The PDK used here is IHP SG13G2 with a modified .lib file: the timing, capacitance and power values were changed, while the .lef, .gds and wire RC files are unchanged. All results below are for the modified .lib, and differ from what the original PDK gives.

### config.mk
export PLATFORM = ihp-sg13g2
export DESIGN_NAME = jtdd_gfx_rom_arb
export DESIGN_NICKNAME = d
export VERILOG_FILES = /design/src/rtl/jtdd_gfx_pkg.sv /design/src/rtl/jtdd_rom_slot.sv /design/src/rtl/jtdd_gfx_rom_arb.sv
export SDC_FILE = /design/constraint.sdc
export NUM_CORES = 1
export LEC_CHECK = 0
export BUFFER_PORTS_ARGS = -buffer_cell sg13g2_buf_2
export CAP_MARGIN = 20
export CORE_ASPECT_RATIO = 1.1
export CORE_MARGIN = 25
export CORE_UTILIZATION = 50
export CTS_BUF_LIST = sg13g2_buf_4
export DETAILED_ROUTE_END_ITERATION = 10
export LIB_FILES = /design/modified/sg13g2_stdcell_typ_1p20V_25C.lib
export PLACE_DENSITY_LB_ADDON = 0.3
export SYNTH_ARGS = -nofsm -noshare
export SYNTH_HDL_FRONTEND = slang
export SYNTH_SLANG_ARGS = --single-unit
### constraint.sdc
create_clock -name clk -period 2.9 [get_ports clk]
set_clock_uncertainty 0.15 [all_clocks]
set_input_delay 0.435 -clock clk [delete_from_list [all_inputs] [get_ports clk]]
set_output_delay 0.435 -clock clk [all_outputs]
set_load 0.1 [all_outputs]
### src/rtl/jtdd_gfx_pkg.sv
// Shared types and constants for the Double Dragon graphics ROM responder.
// Slot indices double as the arbitration priority, lowest index first.
package jtdd_gfx_pkg;

    localparam int ROM_AW    = 22;
    localparam int NUM_SLOTS = 3;

    localparam int SLOT_CHAR = 0;
    localparam int SLOT_SCR  = 1;
    localparam int SLOT_OBJ  = 2;

    typedef logic [1:0] slot_idx_t;

    typedef enum logic [1:0] {
        IDLE,
        WAIT_ACK,
        WAIT_RDY
    } arb_state_t;

    typedef struct packed {
        logic [ROM_AW-1:0] tag;
        logic [15:0]       data;
    } slot_fill_t;

    // Fixed priority: the lowest pending slot index wins.
    function automatic slot_idx_t prio_sel(input logic [NUM_SLOTS-1:0] pend);
        slot_idx_t s;
        s = '0;
        for (int i = NUM_SLOTS - 1; i >= 0; i--) begin
            if (pend[i]) s = slot_idx_t'(i);
        end
        return s;
    endfunction

endpackage

### src/rtl/jtdd_rom_slot.sv
// One-entry tagged cache for a single video ROM requester.
// hit is a pure compare so an address change drops it in the same cycle.
module jtdd_rom_slot
    import jtdd_gfx_pkg::*;
(
    input  logic              clk,
    input  logic              rst_n,
    input  logic [ROM_AW-1:0] req_addr,
    input  logic              fill_en,
    input  slot_fill_t        fill,
    output logic              hit,
    output logic [15:0]       data
);

    logic [ROM_AW-1:0] tag;
    logic              valid;

    always_ff @(posedge clk or negedge rst_n) begin
        if (!rst_n) begin
            tag   <= '0;
            data  <= '0;
            valid <= 1'b0;
        end else if (fill_en) begin
            tag   <= fill.tag;
            data  <= fill.data;
            valid <= 1'b1;
        end
    end

    assign hit = valid && (tag == req_addr);

endmodule

### src/rtl/jtdd_gfx_rom_arb.sv
// Graphics ROM responder: three cached requesters sharing one SDRAM read port.
// A fill always tags with the address that was issued, so stale data never hits.
module jtdd_gfx_rom_arb
    import jtdd_gfx_pkg::*;
#(
    parameter logic [ROM_AW-1:0] CHAR_OFFSET = 22'h00_0000,
    parameter logic [ROM_AW-1:0] SCR_OFFSET  = 22'h01_0000,
    parameter logic [ROM_AW-1:0] OBJ_OFFSET  = 22'h04_0000
) (
    input  logic              clk,
    input  logic              rst_n,
    input  logic [15:0]       char_addr,
    output logic [7:0]        char_data,
    output logic              char_ok,
    input  logic [16:0]       scr_addr,
    output logic [15:0]       scr_data,
    output logic              scr_ok,
    input  logic [18:0]       obj_addr,
    output logic [15:0]       obj_data,
    output logic              obj_ok,
    output logic [ROM_AW-1:0] sdram_addr,
    output logic              sdram_req,
    input  logic              sdram_ack,
    input  logic              sdram_rdy,
    input  logic [15:0]       sdram_dout
);

    logic [NUM_SLOTS-1:0][ROM_AW-1:0] req_addr;
    logic [NUM_SLOTS-1:0][15:0]       slot_data;
    logic [NUM_SLOTS-1:0]             hit;
    logic [NUM_SLOTS-1:0]             pending;
    logic [NUM_SLOTS-1:0]             fill_en;
    slot_fill_t                       fill;

    arb_state_t        state, state_nxt;
    slot_idx_t         sel, sel_nxt, grant;
    logic [ROM_AW-1:0] issue_addr, issue_nxt;
    logic              req_nxt;

    // Char ROM is byte addressed; the word holds both bytes.
    assign req_addr[SLOT_CHAR] = CHAR_OFFSET + ROM_AW'(char_addr[15:1]);
    assign req_addr[SLOT_SCR]  = SCR_OFFSET  + ROM_AW'(scr_addr);
    assign req_addr[SLOT_OBJ]  = OBJ_OFFSET  + ROM_AW'(obj_addr);

    assign fill = '{tag: issue_addr, data: sdram_dout};

    genvar g;
    generate
        for (g = 0; g < NUM_SLOTS; g++) begin : g_slot
            jtdd_rom_slot u_slot (
                .clk      (clk),
                .rst_n    (rst_n),
                .req_addr (req_addr[g]),
                .fill_en  (fill_en[g]),
                .fill     (fill),
                .hit      (hit[g]),
                .data     (slot_data[g])
            );
        end
    endgenerate

    assign pending = ~hit;
    assign grant   = prio_sel(pending);

    always_ff @(posedge clk or negedge rst_n) begin
        if (!rst_n) begin
            state      <= IDLE;
            sel        <= '0;
            issue_addr <= '0;
            sdram_req  <= 1'b0;
        end else begin
            state      <= state_nxt;
            sel        <= sel_nxt;
            issue_addr <= issue_nxt;
            sdram_req  <= req_nxt;
        end
    end

    always_comb begin
        state_nxt = state;
        sel_nxt   = sel;
        issue_nxt = issue_addr;
        req_nxt   = sdram_req;
        fill_en   = '0;
        case (state)
            IDLE: begin
                if (|pending) begin
                    sel_nxt   = grant;
                    issue_nxt = req_addr[grant];
                    req_nxt   = 1'b1;
                    state_nxt = WAIT_ACK;
                end
            end
            WAIT_ACK: begin
                if (sdram_ack) begin
                    req_nxt = 1'b0;
                    // ack and rdy together: accept and fill in one step
                    if (sdram_rdy) begin
                        fill_en   = NUM_SLOTS'(1) << sel;
                        state_nxt = IDLE;
                    end else begin
                        state_nxt = WAIT_RDY;
                    end
                end
            end
            WAIT_RDY: begin
                if (sdram_rdy) begin
                    fill_en   = NUM_SLOTS'(1) << sel;
                    state_nxt = IDLE;
                end
            end
            default: state_nxt = IDLE;
        endcase
    end

    assign sdram_addr = issue_addr;

    assign char_ok   = hit[SLOT_CHAR];
    assign scr_ok    = hit[SLOT_SCR];
    assign obj_ok    = hit[SLOT_OBJ];
    assign char_data = char_addr[0] ? slot_data[SLOT_CHAR][15:8] : slot_data[SLOT_CHAR][7:0];
    assign scr_data  = slot_data[SLOT_SCR];
    assign obj_data  = slot_data[SLOT_OBJ];

endmodule

### ihp-sg13g2_excerpts/config.mk
# Excerpt of ihp-sg13g2/config.mk
# A value set with ?= is a default, which the design's own settings replace.
export DONT_USE_CELLS += \
sg13g2_lgcp_1 \
sg13g2_sighold \
sg13g2_slgcp_1 \
sg13g2_dfrbp_2
export IO_PLACER_V ?= Metal2
export IO_PLACER_H ?= Metal3
export MIN_ROUTING_LAYER    ?= Metal2
export MAX_ROUTING_LAYER    ?= Metal5
### ihp-sg13g2_excerpts/tech.lef
# Excerpt of ihp-sg13g2/lef/sg13g2_tech.lef
LAYER Metal2
  TYPE ROUTING ;
  DIRECTION VERTICAL ;
  PITCH 0.48 ;
  WIDTH 0.20 ;
END Metal2
LAYER Metal3
  TYPE ROUTING ;
  DIRECTION HORIZONTAL ;
  PITCH 0.42 ;
  WIDTH 0.20 ;
END Metal3
LAYER Metal4
  TYPE ROUTING ;
  DIRECTION VERTICAL ;
  PITCH 0.48 ;
  WIDTH 0.20 ;
END Metal4
LAYER Metal5
  TYPE ROUTING ;
  DIRECTION HORIZONTAL ;
  PITCH 0.42 ;
  WIDTH 0.20 ;
END Metal5
# Excerpt of ihp-sg13g2/lef/sg13g2_stdcell.lef
SITE CoreSite
  CLASS CORE ;
  SIZE 0.48 BY 3.78 ;
END CoreSite
### ihp-sg13g2_excerpts/setRC.tcl
# Excerpt of ihp-sg13g2/setRC.tcl
# Resistance in kohm and capacitance in pF, per um of wire. Final timing uses extracted values instead.
set_layer_rc -layer Metal2 -resistance 2.53519E-03 -capacitance 1.69121E-04
set_layer_rc -layer Metal3 -resistance 1.54329E-03 -capacitance 1.82832E-04
set_layer_rc -layer Metal4 -resistance 6.31424E-04 -capacitance 1.66454E-04
set_layer_rc -layer Metal5 -resistance 6.84051E-04 -capacitance 8.57431E-05
set_wire_rc -signal -resistance 2.07259E-03 -capacitance 1.73072E-04
set_wire_rc -clock -resistance 2.48603E-03 -capacitance 1.44812E-04
### ihp-sg13g2_excerpts/modified/cells.lib
/* modified .lib (not the original values) */
/* An excerpt, not the whole library; the values are the modified ones that the flow read. It holds,
   for a selection of cell families, the type with the most total area after synthesis (run 1). It
   also covers part of the worst setup path after layout (run 1). Delay tables are given for some
   arcs of that path, cut to the rows and columns near its slews and loads. Of an arc's conditions,
   only those that set its delay on the path are kept. The other tables are samples, cut to their
   first index points. Everything else is left out. */
/* /design/modified/sg13g2_stdcell_typ_1p20V_25C.lib (modified) */
library (sg13g2_stdcell_typ_1p20V_25C) {
  delay_model : table_lookup;
  capacitive_load_unit (1,pf);
  leakage_power_unit : "1pW";
  time_unit : "1ns";
  voltage_unit : "1V";
  nom_voltage : 1.2;
  power_lut_template (POWER_7x7ds1) {
    variable_1 : input_transition_time;
    variable_2 : total_output_net_capacitance;
  }
  lu_table_template (TIMING_DELAY_7x7ds1) {
    variable_1 : input_net_transition;
    variable_2 : total_output_net_capacitance;
  }
  power_lut_template (passive_POWER_7x1ds1) {
    variable_1 : input_transition_time;
  }
  cell (sg13g2_a22oi_1) {
    area : 10.8486;
    cell_leakage_power : 131.922;
    pin (Y) {
      direction : "output";
      function : "!((A1*A2)+(B1*B2))";
      max_capacitance : 0.3;
      timing () {
        related_pin : "A2";
        timing_sense : negative_unate;
        timing_type : combinational;
        when : "(A1 * B1)";
        cell_fall (TIMING_DELAY_7x7ds1) {
          index_1 ("0.0966, 0.174");
          index_2 ("0.001, 0.0234");
          values ( \
            "0.0510712, 0.117445", \
            "0.064421, 0.138674" \
          );
        }
      }
    }
    pin (A1) {
      direction : "input";
      capacitance : 0.00273118;
      rise_capacitance : 0.0027109;
      fall_capacitance : 0.00275145;
    }
    pin (A2) {
      direction : "input";
      capacitance : 0.00272421;
      rise_capacitance : 0.00276941;
      fall_capacitance : 0.00267901;
    }
    pin (B1) {
      direction : "input";
      capacitance : 0.00267333;
      rise_capacitance : 0.00279404;
      fall_capacitance : 0.00255262;
    }
    pin (B2) {
      direction : "input";
      capacitance : 0.00265354;
      rise_capacitance : 0.00270934;
      fall_capacitance : 0.00259776;
    }
  }
  cell (sg13g2_and2_1) {
    area : 9.072;
    cell_leakage_power : 149.995;
    pin (X) {
      direction : "output";
      function : "(A*B)";
      max_capacitance : 0.3;
      timing () {
        related_pin : "A";
        timing_sense : positive_unate;
        timing_type : combinational;
        cell_rise (TIMING_DELAY_7x7ds1) {
          index_1 ("0.0186, 0.0966, 0.174");
          index_2 ("0.001, 0.0234, 0.039");
          values ( \
            "0.0616567, 0.125626, 0.16627", \
            "0.0915931, 0.156468, 0.197041", \
            "0.111238, 0.176881, 0.217665" \
          );
        }
      }
    }
    pin (A) {
      direction : "input";
      capacitance : 0.00200862;
      rise_capacitance : 0.00201005;
      fall_capacitance : 0.00200718;
    }
    pin (B) {
      direction : "input";
      capacitance : 0.00200353;
      rise_capacitance : 0.00204571;
      fall_capacitance : 0.00196136;
    }
  }
  cell (sg13g2_buf_1) {
    area : 7.2576;
    cell_leakage_power : 79.4282;
    pin (X) {
      direction : "output";
      function : "A";
      max_capacitance : 0.3;
      timing () {
        related_pin : "A";
        timing_sense : positive_unate;
        timing_type : combinational;
        cell_rise (TIMING_DELAY_7x7ds1) {
          index_1 ("0.3294, 0.6408, 1.263");
          index_2 ("0.039, 0.0648");
          values ( \
            "0.17233, 0.222458", \
            "0.204482, 0.254546", \
            "0.250742, 0.300406" \
          );
        }
      }
    }
    pin (A) {
      direction : "input";
      capacitance : 0.00221812;
      rise_capacitance : 0.00224688;
      fall_capacitance : 0.00218937;
    }
  }
  cell (sg13g2_dfrbpq_1) {
    area : 48.9888;
    cell_leakage_power : 398.202;
    pin (Q) {
      direction : "output";
      function : "IQ";
      max_capacitance : 0.3;
      timing () {
        related_pin : "CLK";
        timing_sense : non_unate;
        timing_type : rising_edge;
        cell_rise (TIMING_DELAY_7x7ds1) {
          index_1 ("0.0186, 0.0966, 0.174");
          index_2 ("0.001, 0.0234, 0.039");
          values ( \
            "0.121923, 0.172814, 0.2066", \
            "0.151229, 0.202568, 0.236445", \
            "0.171251, 0.222495, 0.256363" \
          );
        }
      }
    }
    pin (CLK) {
      direction : "input";
      capacitance : 0.00290816;
      rise_capacitance : 0.00311782;
      fall_capacitance : 0.00266357;
      internal_power () {
        rise_power (passive_POWER_7x1ds1) {
          index_1 ("0.0186, 0.0966, 0.174");
          values ( \
            "0.00894791, 0.00863501, 0.00865639" \
          );
        }
      }
    }
    pin (D) {
      direction : "input";
      capacitance : 0.0014906;
      rise_capacitance : 0.00148001;
      fall_capacitance : 0.00150121;
    }
    pin (RESET_B) {
      direction : "input";
      capacitance : 0.00534099;
      rise_capacitance : 0.00535142;
      fall_capacitance : 0.0053323;
    }
    ff (IQ,IQN) {
      clear : "RESET_B'";
      clocked_on : "CLK";
      next_state : "D";
    }
  }
  cell (sg13g2_inv_1) {
    area : 5.4432;
    cell_leakage_power : 48.5125;
    pin (Y) {
      direction : "output";
      function : "!(A)";
      max_capacitance : 0.3;
      timing () {
        related_pin : "A";
        timing_sense : negative_unate;
        timing_type : combinational;
        cell_rise (TIMING_DELAY_7x7ds1) {
          index_1 ("0.0186, 0.0966");
          index_2 ("0.001, 0.0234");
          values ( \
            "0.0141896, 0.0585789", \
            "0.027485, 0.0878915" \
          );
        }
      }
    }
    pin (A) {
      direction : "input";
      capacitance : 0.00229396;
      rise_capacitance : 0.00233536;
      fall_capacitance : 0.00225257;
    }
  }
  cell (sg13g2_mux2_1) {
    area : 18.144;
    cell_leakage_power : 162.584;
    pin (X) {
      direction : "output";
      function : "(!S*A0)+(S*A1)";
      max_capacitance : 0.3;
      timing () {
        related_pin : "A0";
        timing_sense : positive_unate;
        timing_type : combinational;
        cell_rise (TIMING_DELAY_7x7ds1) {
          index_1 ("0.0186, 0.0966, 0.174");
          index_2 ("0.001, 0.0234");
          values ( \
            "0.0964255, 0.182619", \
            "0.13977, 0.226369", \
            "0.169266, 0.256955" \
          );
        }
      }
      internal_power () {
        related_pin : "S";
        rise_power (POWER_7x7ds1) {
          index_1 ("0.0186, 0.0966");
          index_2 ("0.001, 0.0234, 0.039");
          values ( \
            "0.0084414, 0.00879535, 0.00882093", \
            "0.00835645, 0.00869246, 0.00874677" \
          );
        }
      }
    }
    pin (A0) {
      direction : "input";
      capacitance : 0.0020298;
      rise_capacitance : 0.0020608;
      fall_capacitance : 0.0019988;
    }
    pin (A1) {
      direction : "input";
      capacitance : 0.00210577;
      rise_capacitance : 0.00213664;
      fall_capacitance : 0.00207489;
    }
    pin (S) {
      direction : "input";
      capacitance : 0.00368673;
      rise_capacitance : 0.00372051;
      fall_capacitance : 0.00365294;
    }
  }
  cell (sg13g2_nand2_1) {
    area : 7.2576;
    pin (Y) {
      direction : "output";
      function : "!(A*B)";
      max_capacitance : 0.3;
      timing () {
        related_pin : "B";
        timing_sense : negative_unate;
        timing_type : combinational;
        cell_fall (TIMING_DELAY_7x7ds1) {
          index_1 ("0.0966, 0.174");
          index_2 ("0.001, 0.0234");
          values ( \
            "0.0722302, 0.199723", \
            "0.0895052, 0.237594" \
          );
        }
      }
    }
    pin (A) {
      direction : "input";
      capacitance : 0.00230874;
      rise_capacitance : 0.00234211;
      fall_capacitance : 0.00227538;
    }
    pin (B) {
      direction : "input";
      capacitance : 0.0023825;
      rise_capacitance : 0.00247682;
      fall_capacitance : 0.00228816;
    }
  }
  cell (sg13g2_nand4_1) {
    area : 10.8864;
    cell_leakage_power : 62.2688;
    pin (Y) {
      direction : "output";
      function : "!(A*B*C*D)";
      max_capacitance : 0.3;
      timing () {
        related_pin : "D";
        timing_sense : negative_unate;
        timing_type : combinational;
        cell_fall (TIMING_DELAY_7x7ds1) {
          index_1 ("0.0966, 0.174");
          index_2 ("0.0234, 0.039, 0.0648");
          values ( \
            "0.350882, 0.499603, 0.745114", \
            "0.379258, 0.52863, 0.774104" \
          );
        }
      }
    }
    pin (A) {
      direction : "input";
      capacitance : 0.00229682;
      rise_capacitance : 0.00232198;
      fall_capacitance : 0.00227166;
    }
    pin (B) {
      direction : "input";
      capacitance : 0.00240827;
      rise_capacitance : 0.00248558;
      fall_capacitance : 0.00233095;
    }
    pin (C) {
      direction : "input";
      capacitance : 0.00242326;
      rise_capacitance : 0.00251074;
      fall_capacitance : 0.00233578;
    }
    pin (D) {
      direction : "input";
      capacitance : 0.00239947;
      rise_capacitance : 0.00249702;
      fall_capacitance : 0.00230194;
    }
  }
  cell (sg13g2_nor4_1) {
    area : 10.8864;
    cell_leakage_power : 76.8166;
    pin (Y) {
      direction : "output";
      function : "!(A+B+C+D)";
      max_capacitance : 0.3;
      timing () {
        related_pin : "D";
        timing_sense : negative_unate;
        timing_type : combinational;
        cell_rise (TIMING_DELAY_7x7ds1) {
          index_1 ("0.0186, 0.0966");
          index_2 ("0.001, 0.0234, 0.039");
          values ( \
            "0.0662926, 0.316836, 0.487406", \
            "0.0890386, 0.340529, 0.511895" \
          );
        }
      }
    }
    pin (A) {
      direction : "input";
      capacitance : 0.00232966;
      rise_capacitance : 0.00230287;
      fall_capacitance : 0.00235645;
    }
    pin (B) {
      direction : "input";
      capacitance : 0.00234234;
      rise_capacitance : 0.00233522;
      fall_capacitance : 0.00234945;
    }
    pin (C) {
      direction : "input";
      capacitance : 0.00231842;
      rise_capacitance : 0.00232921;
      fall_capacitance : 0.00230761;
    }
    pin (D) {
      direction : "input";
      capacitance : 0.00220942;
      rise_capacitance : 0.00228108;
      fall_capacitance : 0.00213777;
    }
  }
  cell (sg13g2_o21ai_1) {
    area : 9.072;
    cell_leakage_power : 181.095;
    pin (Y) {
      direction : "output";
      function : "!((A1+A2)*B1)";
      max_capacitance : 0.3;
      timing () {
        related_pin : "A2";
        timing_sense : negative_unate;
        timing_type : combinational;
        cell_rise (TIMING_DELAY_7x7ds1) {
          index_1 ("0.3294, 0.6408, 1.263");
          index_2 ("0.0234, 0.039");
          values ( \
            "0.407731, 0.540592", \
            "0.527553, 0.684867", \
            "0.699275, 0.897772" \
          );
        }
      }
    }
    pin (A1) {
      direction : "input";
      capacitance : 0.00320297;
      rise_capacitance : 0.00329097;
      fall_capacitance : 0.00311497;
    }
    pin (A2) {
      direction : "input";
      capacitance : 0.00317357;
      rise_capacitance : 0.00335116;
      fall_capacitance : 0.00299598;
    }
    pin (B1) {
      direction : "input";
      capacitance : 0.00304915;
      rise_capacitance : 0.00313464;
      fall_capacitance : 0.00296366;
    }
  }
  cell (sg13g2_or3_1) {
    area : 12.7008;
    cell_leakage_power : 81.6884;
    pin (X) {
      direction : "output";
      function : "(A+B+C)";
      max_capacitance : 0.3;
      timing () {
        related_pin : "A";
        timing_sense : positive_unate;
        timing_type : combinational;
        cell_rise (TIMING_DELAY_7x7ds1) {
          index_1 ("0.0186, 0.0966");
          index_2 ("0.001, 0.0234");
          values ( \
            "0.0664931, 0.136163", \
            "0.108605, 0.178681" \
          );
        }
      }
    }
    pin (A) {
      direction : "input";
      capacitance : 0.00282771;
      rise_capacitance : 0.00283924;
      fall_capacitance : 0.00281619;
    }
    pin (B) {
      direction : "input";
      capacitance : 0.00275512;
      rise_capacitance : 0.00279517;
      fall_capacitance : 0.00271506;
    }
    pin (C) {
      direction : "input";
      capacitance : 0.00261936;
      rise_capacitance : 0.00272434;
      fall_capacitance : 0.00251439;
    }
  }
  cell (sg13g2_tielo) {
    area : 7.2576;
    cell_leakage_power : 53.7986;
    pin (L_LO) {
      direction : "output";
      function : "0";
    }
  }
  cell (sg13g2_xnor2_1) {
    area : 14.5152;
    pin (Y) {
      direction : "output";
      function : "!(A^B)";
      max_capacitance : 0.3;
      timing () {
        related_pin : "A";
        timing_sense : non_unate;
        timing_type : combinational;
        cell_rise (TIMING_DELAY_7x7ds1) {
          index_1 ("0.0186, 0.0966, 0.174");
          index_2 ("0.001, 0.0234");
          values ( \
            "0.0614676, 0.210649", \
            "0.0925897, 0.246999", \
            "0.111923, 0.278395" \
          );
        }
      }
    }
    pin (A) {
      direction : "input";
      capacitance : 0.00562179;
      rise_capacitance : 0.00565498;
      fall_capacitance : 0.0055886;
    }
    pin (B) {
      direction : "input";
      capacitance : 0.00508831;
      rise_capacitance : 0.00510961;
      fall_capacitance : 0.00506701;
    }
  }
  cell (sg13g2_xor2_1) {
    area : 14.5152;
    cell_leakage_power : 266.136;
    pin (X) {
      direction : "output";
      function : "(A^B)";
      max_capacitance : 0.3;
      internal_power () {
        related_pin : "B";
        rise_power (POWER_7x7ds1) {
          index_1 ("0.0186, 0.0966, 0.174");
          index_2 ("0.001, 0.0234");
          values ( \
            "0.00630832, 0.00593661", \
            "0.00568967, 0.00564039", \
            "0.00555149, 0.0055703" \
          );
        }
      }
    }
    pin (A) {
      direction : "input";
      capacitance : 0.00574527;
      rise_capacitance : 0.00581365;
      fall_capacitance : 0.00567688;
    }
    pin (B) {
      direction : "input";
      capacitance : 0.00513561;
      rise_capacitance : 0.00521677;
      fall_capacitance : 0.00505445;
    }
  }
}
Results with the modified .lib:
# Word level (Yosys, flattened, before mapping)
# Index checks and enable logic that the tools add are counted.
[totals]
ff_bits = 144
input_bits = 72
output_inout_bits = 66
elab_cells = 52
[classes]
add_sub_neg = 2
n_lt_le_gt_ge = 1
eq_ne = 8
n_shift = 1
mux = 17
bitwise = 1
n_reduce_logical = 9
[op_table]
columns = ["cell", "n"]
rows = [
  ["22-bit binary-select mux with 2-bit select", 1],
  ["22-bit by 15-bit == test with 1-bit output", 1],
  ["22-bit by 18-bit == test with 1-bit output", 1],
  ["22-bit by 20-bit == test with 1-bit output", 1],
  ["22-bit 2-to-1 mux", 1],
  ["19-bit by 19-bit adder with 20-bit output (first input constant)", 1],
  ["17-bit by 17-bit adder with 18-bit output (first input constant)", 1],
  ["2-bit 2-to-1 mux", 7],
  ["8-bit 2-to-1 mux", 1],
  ["3-bit 2-to-1 mux", 2],
  ["2-bit != test (second input constant)", 3],
  ["2-bit one-hot mux with 3 select lines", 1],
  ["3-bit one-hot mux with 2 select lines", 1],
  ["3-bit AND reduction", 2],
  ["1-bit logical AND", 3],
  ["2-bit by 3-bit < comparator with 1-bit output (second input constant)", 1],
  ["3-bit NOT", 1],
  ["3-bit OR reduction", 1],
  ["1-bit by 2-bit left shift with 3-bit output (first input constant)", 1],
  ["2-bit by 1-bit == test with 1-bit output (second input constant)", 1],
  ["2-bit == test (second input constant)", 1],
  ["2-bit logical NOT", 1],
  ["1-bit 2-to-1 mux", 2],
  ["1-bit one-hot mux with 2 select lines", 1],
  ["other kinds (2)", 2],
]

# Longest topological paths before layout
# Gate-level depths: netlist (run 1).
[depth]
depth_word = 9
depth_mapped = 10
mapped_depth_nobuf = 7

# Hierarchy
# From an unflattened synthesis (run 1), not the netlist that was laid out.
[unflattened]
cells_unflattened = 507
area_unflattened_um2 = 11861.6
[by_module_without_submodules]
columns = ["mod", "n_inst", "cells_each", "area_per_inst_um2"]
rows = [
  ["jtdd_rom_slot", 3, 112, 3050.0],
  ["jtdd_gfx_rom_arb", 1, 171, 2711.6],
]

# Worst setup path before layout (run 1)
# Ideal clock, no wire load.
[synth_path]
path_kind = "input to register"
start = "in obj_addr[9]"
end = "reg issue_addr[0], in the netlist sdram_addr[0]"
setup_ns = 0.094
t_arrival_ns = 2.299
required_time_ns = 2.656
setup_slack_ns = 0.357
path_stages = 9
path_buffers = 2
path_cell_list = "xor2_1 > nor4_1 > nand4_1 > nor3_1 > nand3b_1 > buf_2 > buf_4 > o21ai_1 > a22oi_1"
[synth_between]
elab_chain_len = 9
[synth_lines]
columns = ["item", "line_no", "source"]
rows = [
  ["start, declared", "jtdd_gfx_rom_arb.sv:18", "input logic [18:0] obj_addr,"],
  ["19-bit by 19-bit adder with 20-bit output (*)", "jtdd_gfx_rom_arb.sv:43", "assign req_addr[SLOT_OBJ] = OBJ_OFFSET + ROM_AW'(obj_addr);"],
  ["22-bit by 20-bit == test with 1-bit output (*)", "jtdd_rom_slot.sv:30", "assign hit = valid && (tag == req_addr);"],
  ["1-bit logical AND (*)", "jtdd_rom_slot.sv:30", ""],
  ["net obj_ok", "jtdd_gfx_rom_arb.sv:20", "output logic obj_ok,"],
  ["3-bit NOT (*)", "jtdd_gfx_rom_arb.sv:62", "assign pending = ~hit;"],
  ["2-bit 2-to-1 mux (3 in a row)", "jtdd_gfx_pkg.sv:30", "if (pend[i]) s = slot_idx_t'(i);"],
  ["22-bit binary-select mux with 2-bit select", "jtdd_gfx_rom_arb.sv:89", "issue_nxt = req_addr[grant];"],
  ["22-bit 2-to-1 mux (implied by the code)", "jtdd_gfx_rom_arb.sv:89", ""],
  ["end signal, assigned", "jtdd_gfx_rom_arb.sv:74", "issue_addr <= issue_nxt;"],
  ["end, declared", "jtdd_gfx_rom_arb.sv:37", "logic [ROM_AW-1:0] issue_addr, issue_nxt;"],
]
# The timed path passes the listed nets; every way through them passes the cells marked *. The select of a mux whose other input is x is not followed.
# A chain may end at the register's enable or synchronous reset.

# Worst setup path in the final report (run 1)
[layout_path]
start = "in obj_addr[1]"
end = "reg issue_addr[9], in the netlist sdram_addr[9]"
[layout_between]
elab_chain_len = 9
[layout_lines]
columns = ["item", "line_no"]
rows = [
  ["19-bit by 19-bit adder with 20-bit output (*)", "jtdd_gfx_rom_arb.sv:43"],
  ["22-bit by 20-bit == test with 1-bit output", "jtdd_rom_slot.sv:30"],
  ["1-bit logical AND", "jtdd_rom_slot.sv:30"],
  ["3-bit NOT", "jtdd_gfx_rom_arb.sv:62"],
  ["2-bit 2-to-1 mux (3 in a row)", "jtdd_gfx_pkg.sv:30"],
  ["22-bit binary-select mux with 2-bit select", "jtdd_gfx_rom_arb.sv:89"],
  ["22-bit 2-to-1 mux (implied by the code)", "jtdd_gfx_rom_arb.sv:89"],
]
# Every way passes the cells marked *; elsewhere a longest branch is shown, timed or not. The select of a mux whose other input is x is not followed.

# The excerpt's cells in the synthesized netlist (run 1)
[synth_cells_by_type]
columns = ["lib_cell", "n", "total_area_um2"]
rows = [
  ["dfrbpq_1", 136, 6662.5],
  ["mux2_1", 130, 2358.7],
  ["xor2_1", 28, 406.4],
  ["xnor2_1", 23, 333.8],
  ["o21ai_1", 35, 317.5],
  ["a22oi_1", 23, 249.5],
  ["inv_1", 39, 212.3],
  ["buf_1", 19, 137.9],
  ["nor4_1", 12, 130.6],
  ["nand4_1", 11, 119.8],
  ["nand2_1", 9, 65.3],
  ["and2_1", 4, 36.3],
  ["or3_1", 2, 25.4],
  ["tielo", 1, 7.3],
  ["other types (17)", 54, 615.1],
  ["total", 526, 11678.4],
]

# Cell delays on the worst setup path of the routed design (run 1)
# Loads are pin plus wire capacitance. Wire resistance can move a delay away from a plain table lookup.
[layout_launch]
path_kind = "input to register"
port_arrival_ns = 0.4350
[layout_arcs]
columns = ["lib_cell", "arc", "edges", "input_wire_delay_ns", "input_transition_ns", "fanout", "output_load_pF", "arc_delay_ns"]
rows = [
  ["buf_2", "A to X", "rise to rise", 0.0001, 0.0001, 2, 0.0142, 0.0470],
  ["xnor2_1", "A to Y", "rise to rise", 0.0003, 0.0270, 2, 0.0145, 0.1549],
  ["nand2_1", "B to Y", "rise to fall", 0.0002, 0.1648, 1, 0.0026, 0.0981],
  ["nor4_1", "D to Y", "fall to rise", 0.0000, 0.0540, 1, 0.0048, 0.1194],
  ["nand4_1", "D to Y", "rise to fall", 0.0000, 0.1331, 7, 0.0320, 0.4458],
  ["o21ai_1", "A2 to Y", "fall to rise", 0.0009, 0.4495, 7, 0.0372, 0.5791],
  ["buf_1", "A to X", "rise to rise", 0.0006, 0.5069, 8, 0.0398, 0.1917],
  ["a22oi_1", "A2 to Y", "rise to fall", 0.0008, 0.1185, 1, 0.0046, 0.0659],
]
[layout_path_end]
t_arrival_ns = 2.1399
required_time_ns = 2.8995
setup_slack_ns = 0.7596

Results with the modified .lib:
==> results of run 1 <==
-- flip-flops by register name (all words and copies together), names as in the netlist --
signal	flops
g_slot.u_slot.valid	3
sdram_addr	20
sel	2
g_slot.u_slot.data	48
g_slot.u_slot.tag	60
sdram_req	1
state	2
-- cells in the final DEF (no fill, tap or decap), drive strengths merged, types with 2 or more instances in the layout --
master / synthesis / final
and2: 4 / 4
nand2: 9 / 9
a21oi: 3 / 3
o21ai: 35 / 35
nand2b: 6 / 6
xor2: 28 / 28
a22oi: 23 / 23
xnor2: 23 / 23
nor3: 10 / 10
inv: 39 / 39
nand4: 11 / 11
tielo: 1 / 2
or3: 2 / 2
nand3b: 3 / 3
and3: 2 / 2
nor4: 14 / 14
dfrbpq: 136 / 136
nor2: 6 / 6
nor2b: 5 / 5
nand3: 3 / 3
buf: 29 / 240
mux2: 131 / 131
-- worst min-delay path by stage --
stage | to | slack [ns] | depth (start not counted)
floorplan | state[0] | 0.05 | 1
global placement | sel[1] | 0.07 | 2
detailed placement | sel[1] | 0.07 | 2
CTS | sel[1] | 0.08 | 2
global route | state[0] | 0.09 | 1
finish | sel[1] | 0.07 | 2
-- per-stage QoR --
stage               instances  util, %  cell area [µm²]  hold WS (ns)
floorplan                 527        -            11700        0.0462
global placement          680     56.3            13000        0.0673
detailed placement        680     56.3            13000        0.0699
CTS                       737     59.9            13800        0.0751
global route              737     59.9            13800        0.0902
finish                    737     59.9            13800        0.0746
-- power breakdown --
| group | internal, W | switching, W |
|---|---|---|
| clock | 0.000423 | 0.000511 |
| sequential | 0.00272 | 0.000255 |
| combinational | 0.000515 | 0.00136 |
-- critical path: stages --
cell and delay (ns):
buf_2 0.05, xnor2_1 0.15, nand2_1 0.10, nor4_1 0.12, nand4_1 0.45, o21ai_1 0.58
buf_1 0.19, a22oi_1 0.07
-- final cells by class --
cell class	instances	area share [%]
clock buffers	57	6.00
inverters	39	1.54
multi-input cells	320	32.6
flip-flops and latches	136	48.3
tie cells	2	0.105
repair buffers	183	11.4
-- cell families after synthesis --
| kind of cell | Yosys count | synth area share [%] |
|---|---|---|
| XOR/XNOR | 51 | 6.34 |
| AO/OA/AOI/OAI | 62 | 5.20 |
| other | 1 | 0.0621 |
| multiplexers | 131 | 20.4 |
| AND/OR/NAND/NOR | 76 | 6.59 |
| buffers and inverters | 69 | 4.40 |
| flip-flops | 136 | 57.0 |
-- layer usage --
layer   track usage [%]  routed length, µm  vias to the layer above
Metal5                0                 19                        -
Metal1                -                  -                     2367
Metal3             13.6              11800                      133
Metal4            0.521               1050                        2
Metal2             19.8              12900                     2256
-- cell usage after synthesis, types with 5 or more instances --
| cell type | instances |
|---|---|
| buf_2 | 5 |
| nor3_1 | 8 |
| nor2_1 | 6 |
| inv_1 | 39 |
| nor4_1 | 12 |
| nand4_1 | 11 |
| dfrbpq_1 | 136 |
| o21ai_1 | 35 |
| nand2_1 | 9 |
| mux2_1 | 130 |
| nand2b_1 | 6 |
| xor2_1 | 28 |
| nor2b_1 | 5 |
| buf_1 | 19 |
| a22oi_1 | 23 |
| xnor2_1 | 23 |
==> metrics.md, run 1 <==
| Metric | Value |
|---|---|
| Status | finished, violations left |
| Violated checks | fanout limit |
| Post-synth top area share | 57.0% |
| Syn Inst Count | about 530 |
| Global placer's final weighted congestion | 0.564 |
| Netlist cell types | 31 |
| Layout cell share with drive strength beyond 1 | 26.7% |
| Worst R2R Setup Slack | ~0.84 ns |
| Vias per inst | 6.46 |
| Total CTS buffers | 49 |
| Setup crit end | sdram_addr[9] |
| Core area | between 0.02 and 0.025 mm² |
| Final Max Slew Viols | 0 |
| Initial antenna violation count | 0 |
| Relative slew slack | 77.8% |
| Syn_area_per_cell | 22.2 µm² |
| Antenna Cells | 0 |
| Worst Hold Class | reg -> reg |
| TNS Setup | 0 ns |
| PortBufs | 135 |
| R2R depth | 7 |
| DRC viols | 0 |
| Initial DRC Count | 229 |
| Clock Tree Buf Depth | 3 |
| Starting Density | 50.7% |
| Sequential-to-total area share from yosys stat | 57.0% |
| Worst Setup SP | obj_addr[1] |
| Critical-path maximum fanout | 8 |
| Fill cells | 1149 |
| Die Y-Extent | 210 µm |
| Reg2Reg Launch Point | g_slot[2].u_slot.tag[1] |
| Post-CTS setup buffer count | 0 |
| CTS tree | done |
| Die area | 0.0412 mm² |
| RSZ-0062 raised after global routing | no |
| Total wire length | 25800 µm |
| Max-fanout violation count | 1 |
| Largest net degree at the start of global routing | 17 |
| Final setup fails | 0 |
| Hold_buf cts | 0 |
| Drt wl/cell | 35.0 µm |
| Leakage power | 598 nW |
| Post-DP HPWL | 20300 µm |
| Tot Pwr | about 0.0058 W |
| IO Pins | between 100 and 150 |
| Ys flop type | dfrbpq_1 |
| FF+latch count, synth | between 100 and 150 |
| Reg area | 0.00666 mm² |
| Synth warn | 1 |
| Area grow syn2layout | 18.0% |
| Final Net Count | 803 |
| Vias in the first global route | between 5000 and 6000 |
| Crit path capture type | flop |
| Min-delay src | sel[1] |
| Pwr dens | 419 mW/mm² |
| Crit path DAT | between 2 and 2.5 ns |
| Reg2reg end | sdram_addr[9] |
| Final Critical Period | around 2.1 ns |
| DP Worst Slack | roughly 0.58 ns |
| Remaining global-route overflow | 0 |
| Worst-Margin Slew | approximately 0.56 ns |
| Rows | 42 |
| Num Clock Sinks | 136 |
| # Taps | 0 |
| Tcrit/Tclk final | about 74% |
| VDD IR max | approximately 8.2 mV |
| Synth Cell Area | 0.0117 mm² |
| Initial DRT Pass Iterations | 5 |
| Global-route wire length before repair | between 30000 and 40000 µm |
| Post-synth top area cell | dfrbpq_1 |
| H-tree depth | 5 |
| Root Driver | buf_4 |
| Via count | between 4000 and 5000 |
| WS Path Type | in -> reg |
| Post-DRT Antenna Nets | 0 |
| Post-route setup slack | 0.760 ns |
| Multi-input logic area | about 0.0045 mm² |
| Critical path startpoint category | primary input |
| Max_cap viols | 0 |
| Required @ worst endpoint | 2.90 ns |
| CTS clk-pin slew, worst paths | around 0.020 ns |
| Overall routing resource usage | 8.29% |
| Hold Vio Cnt, Final | 0 |
| Die Wd | 196 µm |
| FMAX | 467 MHz |
| Area contributors post-synth | dfrbpq_1, mux2_1, xor2_1 |
| Worst-skew pair later-pin latency | roughly 0.25 ns |
| PostCTS Resize Cnt | 0 |
(Power assumes the default switching activity.)
==> inputs of run 2 (changes only) <==
- clock period: 2.9 -> 1.95 ns (I/O delays scaled with it)
Results with the modified .lib:
==> run 2 against run 1 <==
The flow still finishes with violations (fanout limit). Sequential power is 49% higher. Critical path depth fell by 3. Critical path type is now reg -> out. Sequential share of layout area fell by 0.38 points. Non-clock buffer count is 9 higher. Critical endpoint is now char_ok. First-iteration DRC count rose by 40%. Count of clock-buffer cells in the layout did not move. Setup slack worse by 0.63 ns. Hold slack worse by 0.022 ns. Largest power group unchanged. Final cell count up 1.2%. Design area is 0.80% higher. Register-to-register slack worse by 0.55 ns. Largest cell class unchanged. Sequential cell count did not move.
==> metrics.md, run 2 (synthesis results as in run 1) <==
| Metric | Value |
|---|---|
| Status | finished, violations left |
| Violated checks | fanout limit |
| R2R depth | 7 |
| Vias in the first global route | 5136 |
| Reg2Reg Launch Point | g_slot[0].u_slot.tag[6] |
| Psw | 0.00318 W |
| Crit path DAT | around 1.4 ns |
| Core area | roughly 0.023 mm² |
| CTS clk-pin slew, worst paths | 0.03 ns |
| Leakage power | 594 nW |
| Kind of cell adding the most delay to the critical path | simple AND/OR/NAND/NOR gates |
| Hold Path Sink | sdram_addr[18] |
| Root Driver | buf_4 |
| Total wire length | 26000 µm |
| DP Worst Slack | approximately 0.15 ns |
| Most flops, register | g_slot.u_slot.tag |
| Commonest non-fill, non-tap cells in the layout | buf_2, dfrbpq_1, mux2_1 |
| Post-DP HPWL | between 20000 and 25000 µm |
| Reg2reg end | sdram_addr[19] |
| Crit path capture type | output port |
| # Taps | 0 |
| Pwr dens | between 600 and 700 mW/mm² |
| CTS tree | done |
| IO Pins | between 100 and 150 |
| Required @ worst endpoint | 1.51 ns |
| PortBufs | 135 |
| Overall routing resource usage | 8.29% |
| Cell with the largest stage delay on the worst path | nand4_1 |
| Commonest non-fill, non-tap cell in the layout | buf_2 |
| Final Critical Period | 1.82 ns |
| Total CTS buffers | 49 |
| H-tree depth | 5 |
| Reg power frac | 51.3% |
| WP buf/inv | 1 |
| Crit path largest cell delay | between 0.2 and 0.3 ns |
| Cell depth of the worst min-delay path | 2 |
| Hold Vio Cnt, Final | 0 |
| Clock Tree Buf Depth | 3 |
| Remaining global-route overflow | 0 |
| DRC viols | 0 |
| Initial DRT Pass Iterations | 4 |
| Die Wd | between 150 and 200 µm |
| Post-route setup slack | approximately 0.13 ns |
| FMAX | 549 MHz |
| Tcrit/Tclk final | just over 90% |
| Initial DRC Count | 321 |
| Vias per inst | 6.46 |
| WS Path Type | reg -> out |
| Final Max Slew Viols | 0 |
| Max reg flops | 60 |
| Final instance area | 0.0139 mm² |
| Max-fanout violation count | 1 |
| Relative slew slack | 90.0% |
| Starting Density | about 51% |
| Combinational power share | 32.4% |
| Critical path startpoint category | flop |
| RSZ-0062 raised after global routing | no |
| Final setup fails | 0 |
| Worst-skew pair later-pin latency | 0.25 ns |
| Layout cell share with drive strength beyond 1 | 27.2% |
| Antenna Cells | 0 |
| Num Clock Sinks | 136 |
| Min-delay src | obj_addr[18] |
| Final Net Count | just over 800 |
| Worst R2R Setup Slack | 0.29 ns |
| Tot Pwr | between 0.008 and 0.009 W |
| Critical-path maximum fanout | 3 |
| Via count | approximately 4800 |
| Die area | 0.0412 mm² |
| Cell Area, Placed | roughly 0.013 mm² |
| Largest net degree at the start of global routing | 17 |
| PostCTS Resize Cnt | 0 |
| Initial antenna violation count | 0 |
| Drt wl/cell | 34.8 µm |
| Area grow syn2layout | 19.0% |
| Worst-Margin Slew | 0.251 ns |
| Sw Share | 36.9% |
| Post-DRT Antenna Nets | 0 |
| VDD IR max | between 6 and 7 mV |
| Final Core Density | 60.4% |
| Global placer's final weighted congestion | 0.562 |
| Global-route wire length before repair | 38600 µm |
| Worst Hold Class | in -> reg |
| Internal power | ~0.0054 W |
| Clock Power Share | 16.3% |
| Die Y-Extent | 210 µm |
| Max_cap viols | 0 |
| Rows | 42 |
| Crit-path cells | xnor2_1 -> nand4_1 -> nor4_1 -> nor2b_1 -> buf_2 |
==> run 2: worst max-delay path by stage <==
| stage | startpoint | end | cells past startpoint |
|---|---|---|---|
| 4_1_cts | g_slot[0].u_slot.tag[6] | char_ok | 5 |
| 5_1_grt | g_slot[0].u_slot.tag[5] | char_ok | 5 |
| 6_report | g_slot[0].u_slot.tag[6] | char_ok | 5 |
| 3_5_place_dp | scr_addr[15] | sdram_addr[9] | 9 |
| 3_3_place_gp | char_addr[7] | sdram_addr[18] | 8 |
| 2_1_floorplan | scr_addr[7] | sdram_addr[18] | 9 |
==> run 2: what timing repair did <==
item	CTS	global route
setup buffers	0	0
endpoints found under the hold margin	1	0
hold buffers	1	0
==> run 2: layer usage <==
layer,global-route usage [%],vias up,wire (µm)
Metal1,-,2380,-
Metal2,20.4,2283,12900
Metal3,13.4,156,11900
Metal4,0.181,0,1150
Metal5,0,-,0
==> run 2: through the flow <==
stage	setup TNS (ns)	hold WS, ns	instances
after floorplan	-0.240	0.0462	527
after global placement	0	0.0593	688
after detailed placement	0	0.0626	688
after CTS	0	0.0365	746
after global routing	0	0.0337	746
final	0	0.0528	746
==> run 2: power groups by stage <==
stage | clock, W | combinational (W) | sequential [W]
after CTS | 0.00142 | 0.00281 | 0.00443
after global placement | 0 | 0.00278 | 0.00441
final | 0.00140 | 0.00279 | 0.00442
after global routing | 0.00154 | 0.00295 | 0.00450
after floorplan | 0 | 0.00114 | 0.00540
after detailed placement | 0 | 0.00280 | 0.00445
==> run 2: final cells by class <==
cell class                      instances  area [µm²]
Clock buffer                           57         827
Sequential cell                       136        6660
Fill cell                            1148        9120
Multi-Input combinational cell        320        4500
Tie cell                                2        14.5
Timing Repair Buffer                  192        1680
Inverter                               39         212
==> inputs of run 3 (changes only) <==
- CAP_MARGIN: 20 -> 25
- CORE_MARGIN: 25 -> default
- RECOVER_POWER: default -> 50
Results with the modified .lib:
==> run 3 against run 2 <==
The flow still finishes with violations (fanout limit). Clock power about the same. Design area decreased by 0.43%. Register-to-register slack got worse by 0.02 ns. Count of clock-buffer cells in the layout unchanged. Critical path type unchanged. Largest cell class unchanged.
==> metrics.md, run 3 (synthesis results as in run 1) <==
| Metric | Value |
|---|---|
| Final setup fails | 0 |
| Highest metal used | Metal4 |
| Commonest non-fill, non-tap cell in the layout | dfrbpq_1 |
| CTS tree | done |
| Fill cells | 1180 |
| Sw Share | 36.9% |
| Worst-Margin Slew | 0.308 ns |
| Worst-skew pair later-pin latency | 0.26 ns |
| Min Hold Slack | 0.0386 ns |
| Multi-input logic area | 0.00450 mm² |
| Pwr dens | approximately 620 mW/mm² |
| Hold Vio Cnt, Final | 0 |
| Tot Pwr | 0.00857 W |
| Drt wl/cell | between 30 and 40 µm |
| RSZ-0062 raised after global routing | no |
| Required @ worst endpoint | 1.51 ns |
| Die Y-Extent | 195 µm |
| Max reg flops | 60 |
| Worst Hold Class | in -> reg |
| Global-route wire length before repair | roughly 38000 µm |
| Reg power frac | 51.7% |
| Initial DRT Pass Iterations | 5 |
| Antenna Cells | 0 |
| Crit path capture type | output port |
| Total CTS buffers | 49 |
| CTS clk-pin slew, worst paths | 0.03 ns |
| VDD IR max | 3.90 mV |
| Status | finished, violations left |
| Largest net degree at the start of global routing | 17 |
| WS Path Type | reg -> out |
| # Taps | 0 |
| Vias per inst | 6.39 |
| Overall routing resource usage | under 10% |
| Core area | 0.0231 mm² |
| Num Clock Sinks | about 140 |
| Psw | 0.00316 W |
| PortBufs | 135 |
| Relative slew slack | 87.7% |
| Initial DRC Count | 264 |
| IO Pins | approximately 140 |
| Reg area | 0.00666 mm² |
| Max_cap viols | 0 |
| Crit path DAT | 1.40 ns |
| Die area | 0.0353 mm² |
| Final Max Slew Viols | 0 |
| Max-fanout violation count | 1 |
| Clock Power Share | roughly 16% |
| Metal2 WL | 12800 µm |
| PostCTS Resize Cnt | 0 |
| Post-CTS setup buffer count | 0 |
| Final Net Count | 815 |
| Leakage power | 599 nW |
| Critical-path maximum fanout | 3 |
| Die Wd | 181 µm |
| Root Driver | buf_4 |
| Metal4 wire len | 1070 µm |
| Post-DP HPWL | 19500 µm |
| Commonest non-fill, non-tap cells in the layout | dfrbpq_1, mux2_1, buf_2 |
| Clock Tree Buf Depth | 3 |
| Starting Density | between 50 and 60% |
| Remaining global-route overflow | 0 |
| Post-route setup slack | 0.110 ns |
| Area grow syn2layout | 18.5% |
| FMAX | about 540 MHz |
| Via count | 4788 |
| Internal power | 0.00541 W |
| Initial antenna violation count | 0 |
| Layout cell share with drive strength beyond 1 | 22.6% |
| Combinational power share | 32.2% |
| Violated checks | fanout limit |
| Critical path startpoint category | flop |
| Total wire length | 24900 µm |
| Final Critical Period | between 1.5 and 2 ns |
| H-tree depth | 5 |
| Tcrit/Tclk final | 94.4% |
| Rows | 42 |
| Most flops, register | g_slot.u_slot.tag |
| Post-DRT Antenna Nets | 0 |
| DP Worst Slack | 0.117 ns |
| Global placer's final weighted congestion | around 0.56 |
| DRC viols | 0 |
| Vias in the first global route | 5120 |
| WL Metal3 | 11000 µm |
-- run 3: layer usage --
metal | track usage [%] | vias to the layer above
Metal1 | - | 2390
Metal2 | 23.8 | 2230
Metal4 | 0.316 | 0
Metal3 | 14.6 | 168
Metal5 | 0 | -
-- run 3: final timing paths --
kind | start | to | slack [ns] | cells past startpoint
min | obj_addr[18] | sdram_addr[18] | 0.04 | 2
max | g_slot[0].u_slot.tag[15] | char_ok | 0.11 | 5
max in group asynchronous | rst_n | g_slot[1].u_slot.data[8] | 0.89 | 5
max reg2reg | g_slot[0].u_slot.tag[15] | sdram_addr[19] | 0.27 | 7
min in group asynchronous | rst_n | sdram_addr[12] | 0.17 | 1
min reg2reg | sel[1] | sel[1] | 0.07 | 2
-- run 3: area by class of cell --
class	instances	share of cell area [%]
clock buffer	57	5.98
inverter	39	1.53
timing repair buffer	195	11.7
tie	2	0.105
sequential	136	48.2
multi-input combinational	320	32.5
-- run 3: power groups by stage --
stage          clock network, W  registers [W]  logic, W
3_5_place_dp                  0        0.00446   0.00279
2_1_floorplan                 0        0.00540   0.00114
3_3_place_gp                  0        0.00443   0.00275
4_1_cts                 0.00140        0.00444   0.00280
5_1_grt                 0.00153        0.00451   0.00290
6_report                0.00138        0.00443   0.00276
-- run 3: critical path: stages, from the launching register on --
cell and delay, ns:
dfrbpq_1 0.15, nor4_2 0.13, nand3b_1 0.27, nor4_1 0.18, nor2b_1 0.22, buf_2 0.19
-- run 3: timing repair --
action | in CTS | in global routing
hold buffers | 1 | 0
endpoints found under the hold margin | 1 | 0
setup endpoints to repair | 0 | 0
-- run 3: metrics by stage --
step                std cells  cell area [µm²]  setup TNS, ns  utilization [%]
CTS                       749            13900              0             60.2
floorplan                 527            11700         -0.240                -
finish                    749            13800              0             59.9
global route              749            13800              0             59.9
global placement          691            13100              0             56.5
detailed placement        691            13100              0             56.5
